==> src/rtl/bypass_clk_if.sv <==
// bypass_clk_if: push-button, overflow and step-pulse signals of bypass_clk.
// Master drives PUSH/OVERFLOW; slave (the generator) drives SIG.
interface bypass_clk_if;
  logic PUSH;
  logic OVERFLOW;
  logic SIG;

  modport master (
    output PUSH,
    output OVERFLOW,
    input  SIG
  );

  modport slave (
    input  PUSH,
    input  OVERFLOW,
    output SIG
  );
endinterface

==> src/rtl/bypass_clk.sv <==
// bypass_clk: push button -> one-cycle step pulse, sticky halt on overflow.
// BYPASS_CLK_DEBOUNCE_EN enables the DEBOUNCE_CYCLES debouncer.
module bypass_clk #(
  parameter int DEBOUNCE_CYCLES = 1
) (
  input  logic         CLK,
  input  logic         RST,
  bypass_clk_if.slave  bus
);

  if (DEBOUNCE_CYCLES < 1 || DEBOUNCE_CYCLES > 255) begin : g_param_chk
    $error("DEBOUNCE_CYCLES out of range 1..255");
  end

  logic r_s1;
  logic r_s2;
  logic r_db;
  logic r_halt;
  logic r_sig;
  logic w_rise;
  logic w_block;

  always_ff @(posedge CLK or posedge RST) begin
    if (RST) begin
      r_s1 <= 1'b0;
      r_s2 <= 1'b0;
    end else begin
      r_s1 <= bus.PUSH;
      r_s2 <= r_s1;
    end
  end

`ifdef BYPASS_CLK_DEBOUNCE_EN
  localparam logic [7:0] LP_LAST = 8'(DEBOUNCE_CYCLES - 1);

  logic [7:0] r_cnt;

  // db rises on the same edge the press is accepted
  assign w_rise = r_s2 & ~r_db & (r_cnt == LP_LAST);

  always_ff @(posedge CLK or posedge RST) begin
    if (RST) begin
      r_db  <= 1'b0;
      r_cnt <= 8'd0;
    end else if (r_s2 == r_db) begin
      r_cnt <= 8'd0;
    end else if (r_cnt == LP_LAST) begin
      r_db  <= r_s2;
      r_cnt <= 8'd0;
    end else begin
      r_cnt <= r_cnt + 8'd1;
    end
  end
`else
  assign w_rise = r_s2 & ~r_db;

  always_ff @(posedge CLK or posedge RST) begin
    if (RST) begin
      r_db <= 1'b0;
    end else begin
      r_db <= r_s2;
    end
  end
`endif

  // overflow on this edge already blocks the pulse
  assign w_block = bus.OVERFLOW | r_halt;

  always_ff @(posedge CLK or posedge RST) begin
    if (RST) begin
      r_halt <= 1'b0;
      r_sig  <= 1'b0;
    end else begin
      r_halt <= r_halt | bus.OVERFLOW;
      r_sig  <= w_rise & ~w_block;
    end
  end

  assign bus.SIG = r_sig;

endmodule

==> src/flat_wrapper.sv <==
// flat-port wrapper written by rule: the top's interface ports become plain ports
module bypass_clk_flat 
#(
  parameter int DEBOUNCE_CYCLES = 1
)
  (CLK, RST, bus_PUSH, bus_OVERFLOW, bus_SIG);
  bypass_clk_if bus_i ();
  input  logic CLK;
  input  logic RST;
  input wire logic [$bits(bus_i.PUSH)-1:0] bus_PUSH;
  input wire logic [$bits(bus_i.OVERFLOW)-1:0] bus_OVERFLOW;
  output wire logic [$bits(bus_i.SIG)-1:0] bus_SIG;
  assign bus_i.PUSH = bus_PUSH;
  assign bus_i.OVERFLOW = bus_OVERFLOW;
  assign bus_SIG = bus_i.SIG;
  bypass_clk #(.DEBOUNCE_CYCLES(DEBOUNCE_CYCLES)) u_core (.CLK(CLK), .RST(RST), .bus(bus_i));
endmodule
==> config.mk <==
export PLATFORM = ihp-sg13g2
export DESIGN_NAME = bypass_clk_flat
export DESIGN_NICKNAME = d
export VERILOG_FILES = /design/src/rtl/bypass_clk_if.sv /design/src/rtl/bypass_clk.sv /design/src/flat_wrapper.sv
export SDC_FILE = /design/constraint.sdc
export NUM_CORES = 1
export LEC_CHECK = 0
export BUFFER_PORTS_ARGS = -buffer_cell sg13g2_buf_4
export CORE_AREA = 22 22 85 88
export DETAILED_ROUTE_END_ITERATION = 7
export DIE_AREA = 0 0 107 110
export PLACE_DENSITY_LB_ADDON = 0.3
export SYNTH_ARGS = -nofsm -noshare
export SYNTH_HDL_FRONTEND = slang
export SYNTH_SLANG_ARGS = --single-unit
==> constraint.sdc <==
create_clock -name CLK -period 0.8 [get_ports CLK]
set_input_delay 0.08 -clock CLK [delete_from_list [all_inputs] [get_ports CLK]]
set_output_delay 0.08 -clock CLK [all_outputs]
set_load 0.1 [all_outputs]
# ---- Yosys cells after proc, flatten, opt, wreduce, memory -nomap -nowiden
# Index checks and enable logic that the tools add are counted.
dict set report totals {
  reg_bits 5
  in_bits 4
}
dict set report op_classes {
  n_bitwise 5
}
# cell n
set op_table {}
lappend op_table {{AND 1 bit} 2}
lappend op_table {{NOT 1 bit} 2}
lappend op_table {{bitwise OR 1 bit} 1}

# ---- Depth between registers and ports, before layout
# Gate-level depths: netlist (run 1).
dict set report logic_depth {
  ltp_word 3
  ltp_mapped 2
}

# ---- Worst setup path after synthesis (run 1)
# OpenSTA, ideal clock, no wires.
dict set report synth_path {
  kind {register -> output}
  from {register u_core.r_sig, in the netlist u_core.bus.SIG}
  to {output port bus_SIG}
  arrival_time_ns 0.425
  required_time_ns 0.720
  slack_ns 0.295
  stages_incl_launch_ff 1
  n_path_buf 0
  path_cell_list {dfrbpq_1}
}
# item line
set synth_lines {}
lappend synth_lines {{start, declared} bypass_clk.sv:19} ;# logic r_sig;
lappend synth_lines {{start signal, assigned} bypass_clk.sv:75} ;# r_sig <= w_rise & ~w_block;
lappend synth_lines {{end, declared} flat_wrapper.sv:12} ;# output wire logic [$bits(bus_i.SIG)-1:0] bus_SIG;
# No word-level cell between the ends.

# ---- Final worst setup path (run 1)
dict set report layout_path {
  from {register u_core.r_sig, in the netlist u_core.bus.SIG}
  to {output port bus_SIG}
}
# No word-level cell between the ends.

==> metrics.log, run 1 <==
INFO  metric worst_slew_pin_slew = 0.130 ns
INFO  metric detailedPlace.worstSlack = 0.352 ns
INFO  metric start_util = 6.96%
INFO  metric drt_drc_violations_left = 0
INFO  metric critical_path_depth = 1
INFO  metric ir_worst_vdd = 0.00175 V
INFO  metric placed_wire_length_estimate_after_detailed_placement = 371 um
INFO  metric globalRouteTotalUtil = 0.719%
INFO  metric dieArea = 0.0118 mm^2
INFO  metric cts_root_buffer = buf_2
INFO  metric drtAntennaViolNets = 0
INFO  metric synthSimpleGateAreaFrac = 9.03%
INFO  metric r2r_cells = 2
INFO  metric synth-xor-area-share = 0%
INFO  metric cp_top_family = flip-flops
INFO  metric synth.lib_cells_used.distinct = 4
INFO  metric hold_class = input pin to flip-flop
INFO  metric area_growth = 32.3%
INFO  metric run_status = completed
INFO  metric number_of_global_route_vias_before_repair = 109
INFO  metric wl_per_cell = 27.3 um
INFO  metric grt_overflow_total = 0
INFO  metric clk_buf_depth = 2
INFO  metric antenna-diode-count = 0
INFO  metric die_span_y = 110 um
INFO  metric critical_path_class = flip-flop to output port
INFO  metric postSynth.topFlopCell = dfrbpq_1
INFO  metric routed-via-count = 82
INFO  metric final_hold_viol_count = 0
INFO  metric netlist.area_leader.share = 87.1%
INFO  metric postSynthCellCount = 9
INFO  metric synth_sequential_area_ratio = 87.1%
INFO  metric floorplan.core_area = 0.00404 mm^2
INFO  metric clkSinkCount = 5
INFO  metric io_buffer_count = 4
INFO  metric largest_net_degree_at_the_start_of_global_routing = 6
INFO  metric post_synth_mux_area_share = 0%
INFO  metric grt_setup_unrepaired = false
INFO  metric cts_resized = 0
INFO  metric slew_headroom = 94.8%
INFO  metric finalSetupViolations = 0
INFO  metric fin_skew = 0.00211 ns
INFO  metric cpPeakStageDelay = 0.18 ns
INFO  metric synth_comb_area_leader = simple AND/OR/NAND/NOR gates
INFO  metric tapcell.inserted = 0
INFO  metric synthTopCellsByCount = dfrbpq_1, inv_1, nor3_2, or2_1
INFO  metric layout_min_cycle_time = 0.556 ns
INFO  metric place.gp.congestion = 0.467
INFO  metric firstDrtPassIters = 2
INFO  metric clkLatencyLatePin = 0.14 ns
INFO  metric period_share = 69.5%
INFO  metric synthMostInstantiatedCell = dfrbpq_1
INFO  metric critPathArrivalTime = 0.48 ns
INFO  metric pin_count = 5
INFO  metric setup.worst_path.start_class = flip-flop
INFO  metric avgViaCountPerCell = 4.82
INFO  metric critical_path_required = 0.72 ns
INFO  metric routed_wl = 464 um
INFO  metric drt_iter0_drc = 4
INFO  metric cts_inserted_buffers = 3
INFO  metric critical_path_fanouts_max = 1
INFO  metric critical_path.cell_chain = buf_4
INFO  metric tritoncts = done
INFO  metric fp.dieW = 107 um
INFO  metric grt_pass1_wl = 712 um
INFO  metric ctsHoldBuffers = 0
INFO  metric finish.net_count = 22
INFO  metric rows = 17
INFO  metric cts.reportedPaths.clkPinSlew = 0.04 ns
INFO  metric h-tree-depth = 1
INFO  metric synth_largest_area_cell = dfrbpq_1
INFO  metric synth.ff_latch_count = 5
INFO  metric fin_ws = 0.244 ns
INFO  metric critical_path_buf_inv_count = 1
INFO  metric yosys_warnings = 1
INFO  metric number_of_antenna_violations_at_the_first_check_in_global_routing = 0
INFO  metric mappedNetlistArea = 281 um^2
INFO  metric ys_top_cells_by_area = dfrbpq_1, nor3_2, inv_1
INFO  metric drv_fanout = 0
INFO  metric max_clock_freq = 1800 MHz
INFO  metric post_synth.cell_area_avg = 31.2 um^2
INFO  metric worst_hold_slack = 0.0281 ns
INFO  metric max_cap_violations = 0
INFO  metric fin_setup_tns = 0 ns
INFO  metric number_of_buffers_added_for_setup_after_cts = 0
INFO  metric design_power_total = 0.484 mW
INFO  metric reg_to_reg_setup_timing_slack = 0.34 ns
INFO  metric layout-drive-gt1-share = 47.1%
INFO  metric power.static_leakage = 228 nW
INFO  metric timing_max_transition_violations_final = 0
INFO  metric pwr_cell_area = 1300 mW/mm^2
INFO  metric worst_hold_path.num_cells = 1
INFO  metric worst_path_slowest_cell = dfrbpq_1
INFO  metric setup.worst_path.end_class = output port
INFO  metric synth_compound_area_share = 0%
INFO  metric syn_nets = 13
-- flip-flops by register name (all words and copies together), names as in the netlist --
register / flops
u_core.r_halt: 1
u_core.r_s2: 1
u_core.r_db: 1
u_core.bus.SIG: 1
u_core.r_s1: 1
-- placed cells by master, fill, tap and decap left out --
master / netlist / routed
dfrbpq_1: 5 / 5
nor3_2: 1 / 1
inv_1: 2 / 3
buf_4: 0 / 4
buf_2: 0 / 3
or2_1: 1 / 1
-- area by class of cell --
cell class / instances / area, um^2
clock buffers: 3 / 27.2
flip-flops and latches: 5 / 245
fillers: 321 / 3670
repair buffers: 4 / 58.1
clock inverters: 1 / 5.44
inverters: 2 / 10.9
multi-input cells: 2 / 25.4
-- cell families (layout without fill, tap and decap cells) --
logic type | count (synthesis) | in the layout
AND/OR/NAND/NOR | 2 | 2
flip-flops | 5 | 5
buffers and inverters | 2 | 10
-- through the flow --
step | cells | util (%) | instance area (um^2)
after global placement | 13 | 8.40 | 339
final | 17 | 9.21 | 372
after CTS | 17 | 9.21 | 372
after floorplan | 9 | - | 281
after global routing | 17 | 9.21 | 372
after detailed placement | 13 | 8.40 | 339
-- routing by layer --
layer / up-vias / global-route usage, % / routed length, um / part of all wire, %
Metal1: 46 / - / - / -
Metal2: 36 / 1.10 / 167 / 36
Metal3: 0 / 1.69 / 297 / 64
Metal4: 0 / 0 / 0 / 0
Metal5: - / 0 / 0 / 0
-- final timing paths --
check	start	to
max in group asynchronous	RST	u_core.r_db
min in group asynchronous	RST	u_core.r_s2
worst max-delay path	u_core.bus.SIG	bus_SIG
worst min-delay path	bus_PUSH	u_core.r_s1
worst max register to register	u_core.r_halt	u_core.bus.SIG
worst min register to register	u_core.r_s1	u_core.r_s2
-- where the power goes --
group / switching [mW] / internal [mW]
Combinational: 0.00435 / 0.00722
Sequential: 0.00160 / 0.333
Clock: 0.0612 / 0.0772
Total: 0.0671 / 0.417
No activity file was read; power rests on OpenSTA's default activity.
==> run 2, diff against run 1 <==
--- a/config.mk
+++ b/config.mk
@@ -5,6 +5,7 @@
 export SDC_FILE = /design/constraint.sdc
 export NUM_CORES = 1
 export LEC_CHECK = 0
+export ABC_AREA = 1
 export BUFFER_PORTS_ARGS = -buffer_cell sg13g2_buf_4
 export CORE_AREA = 22 22 85 88
 export DETAILED_ROUTE_END_ITERATION = 7
==> run 2 against run 1 <==
  * Worst hold slack lost 0.0059 ns
  * Routed wire length shrank 8.0%
  * Area after synthesis grew 8.4%
  * Combinational power grew 19%
  * Register-to-register slack gained 0.03 ns
  * Critical path depth is the same
  * Final cell count grew 18%
  * First-iteration DRC count shrank 100%
  * Die area is the same
==> metrics.log, run 2 <==
INFO  metric critical_path.startpoint = u_core.bus.SIG
INFO  metric power.static_leakage = 227 nW
INFO  metric routed-via-count = 94
INFO  metric postSynthCellCount = 12
INFO  metric antenna-diode-count = 0
INFO  metric dieArea = 0.0118 mm^2
INFO  metric grt_overflow_total = 0
INFO  metric globalRouteTotalUtil = 0.737%
INFO  metric worst_path_slowest_cell = dfrbpq_1
INFO  metric pwr_cell_area = 1230 mW/mm^2
INFO  metric max_clock_freq = 1810 MHz
INFO  metric number_of_antenna_violations_at_the_first_check_in_global_routing = 0
INFO  metric placement.cell_area = 363 um^2
INFO  metric nFillCells = 318
INFO  metric critical_path.cell_chain = buf_4
INFO  metric cts_root_buffer = buf_2
INFO  metric max_cap_violations = 0
INFO  metric run_status = completed
INFO  metric floorplan.core_area = 0.00404 mm^2
INFO  metric hold_start = bus_PUSH
INFO  metric clock_power_share = 28.5%
INFO  metric power.switching = 0.0685 mW
INFO  metric final_design_area_no_fill = 396 um^2
INFO  metric fin_setup_tns = 0 ns
INFO  metric synth.lib_cells_used.distinct = 7
INFO  metric clkSinkCount = 5
INFO  metric wl_per_cell = 21.4 um
INFO  metric place.gp.congestion = 0.477
INFO  metric layout_min_cycle_time = 0.553 ns
INFO  metric placed_wire_length_estimate_after_detailed_placement = 321 um
INFO  metric fp.dieW = 107 um
INFO  metric drt_drc_violations_left = 0
INFO  metric h-tree-depth = 1
INFO  metric critPathArrivalTime = 0.47 ns
INFO  metric tapcell.inserted = 0
INFO  metric rows = 17
INFO  metric wl_metal4 = 0 um
INFO  metric hold_class = input pin to flip-flop
INFO  metric finalSetupViolations = 0
INFO  metric reg_to_reg_setup_timing_slack = 0.37 ns
INFO  metric finish.net_count = 25
INFO  metric avgViaCountPerCell = 4.70
INFO  metric mappedNetlistArea = 305 um^2
INFO  metric routedLengthmetal2 = 102 um
INFO  metric ir_worst_vdd = 0.00272 V
INFO  metric p_comb_share = 2.8%
INFO  metric ys_top_cells_by_area = dfrbpq_1, inv_2, inv_4
INFO  metric slew_headroom = 94.4%
INFO  metric critical_path_buf_inv_count = 1
INFO  metric number_of_global_route_vias_before_repair = 119
INFO  metric critical_path_required = 0.72 ns
INFO  metric pin_count = 5
INFO  metric final_cell_mix = dfrbpq_1, buf_4, buf_2
INFO  metric cellInternalPower = 0.418 mW
INFO  metric synth.ff_latch_count = 5
INFO  metric synth_sequential_area_ratio = 80.4%
INFO  metric period_share = 69.1%
INFO  metric layout-drive-gt1-share = 60.0%
INFO  metric cts_resized = 0
INFO  metric postSynth.topFlopCell = dfrbpq_1
INFO  metric timing.rr.end = u_core.bus.SIG
INFO  metric worst_hold_path.num_cells = 1
INFO  metric cpPeakStageDelay = 0.17 ns
INFO  metric timing_max_transition_violations_final = 0
INFO  metric cts_inserted_buffers = 3
INFO  metric drtAntennaViolNets = 0
INFO  metric die_span_y = 110 um
INFO  metric grt_pass1_wl = 662 um
INFO  metric syn_nets = 16
INFO  metric cp_top_family = flip-flops
INFO  metric firstDrtPassIters = 1
INFO  metric yosys_warnings = 1
INFO  metric synthTopCellsByCount = dfrbpq_1, inv_2
INFO  metric synth_largest_area_cell = dfrbpq_1
INFO  metric clkLatencyLatePin = 0.14 ns
INFO  metric area_growth = 29.8%
INFO  metric worst_r2r_startpoint = u_core.r_halt
INFO  metric drt_iter0_drc = 0
INFO  metric fin_skew = 0.00393 ns
INFO  metric tritoncts = done
INFO  metric start_util = 7.54%
INFO  metric grt_setup_unrepaired = false
INFO  metric clk_buf_depth = 2
INFO  metric post_synth.cell_area_avg = 25.4 um^2
INFO  metric synthMostInstantiatedCell = dfrbpq_1
INFO  metric largest_net_degree_at_the_start_of_global_routing = 6
INFO  metric mostFrequentLayoutCell = dfrbpq_1
INFO  metric io_buffer_count = 4
INFO  metric final_hold_viol_count = 0
INFO  metric cts.reportedPaths.clkPinSlew = 0.04 ns
INFO  metric detailroute.wirelength.metal3 = 324 um
INFO  metric number_of_buffers_added_for_setup_after_cts = 0
INFO  metric worst_slew_pin_slew = 0.140 ns
INFO  metric net_switching_fraction_of_the_power = 14.1%
INFO  metric critical_path_fanouts_max = 1
INFO  metric ctsHoldBuffers = 0
INFO  metric min_to = u_core.r_s1
INFO  metric seqPwrFrac = 68.6%
INFO  metric drv_fanout = 0
INFO  metric setup.worst_path.start_class = flip-flop
INFO  metric routed_wl = 427 um
INFO  metric netlist.area_leader.share = 80.4%
INFO  metric r2r_cells = 3
INFO  metric critical_path_class = flip-flop to output port
INFO  metric setup.worst_path.end_class = output port
INFO  metric worst_hold_slack = 0.0222 ns
run 2: cell count changes in the layout (fill, tap and decap cells not counted), sizes merged:
cell / change
inv: +2
nand2: +2
nor2: +1
nor3: -1
or2: -1
run 2: worst max path at each step:
stage                           endpoint  slack (ns)  cells past startpoint
after floorplan                  bus_SIG        0.29                      0
after detailed placement  u_core.bus.SIG        0.38                      2
after global routing             bus_SIG        0.22                      1
final                            bus_SIG        0.25                      1
after CTS                        bus_SIG        0.24                      1
after global placement    u_core.bus.SIG        0.38                      3
run 2: final cells by class:
class	instances	area (um^2)	area share [%]
clock buffers	3	27.2	6.88
clock inverters	1	5.44	1.38
inverters	4	30.8	7.80
multi-input cells	3	29.0	7.34
flip-flops and latches	5	245	61.9
repair buffers	4	58.1	14.7
run 2: kinds of logic (layout without fill, tap and decap cells):
family	Yosys count	in the layout	synth area share, %
buffers and inverters	4	12	10.1
flip-flops	5	5	80.4
AND/OR/NAND/NOR	3	3	9.52
run 2: worst register-to-register path, stage by stage, from the launching register on:
cell,delay [ns]
dfrbpq_1,0.19
inv_4,0.03
nand2_2,0.05
nor2_2,0.04
run 2: power by group through the flow:
stage,combinational (mW),clock [mW],sequential [mW]
5_1_grt,0.0146,0.158,0.334
2_1_floorplan,0.00482,0,0.337
4_1_cts,0.0139,0.144,0.334
3_3_place_gp,0.0135,0,0.337
3_5_place_dp,0.0138,0,0.337
6_report,0.0138,0.139,0.334
run 2: metrics by stage:
step	total power, mW	setup slack [ns]	util (%)	instances
final	0.486	0.247	9.79	20
after global routing	0.507	0.216	9.79	20
after CTS	0.491	0.236	9.79	20
after detailed placement	0.351	0.381	8.98	16
after global placement	0.350	0.384	8.98	16
after floorplan	0.342	0.295	-	12
run 2: metal layers:
layer / track usage, % / share of wire [%]
Metal5: 0 / 0
Metal4: 0 / 0
Metal3: 2.13 / 76
Metal2: 0.613 / 24
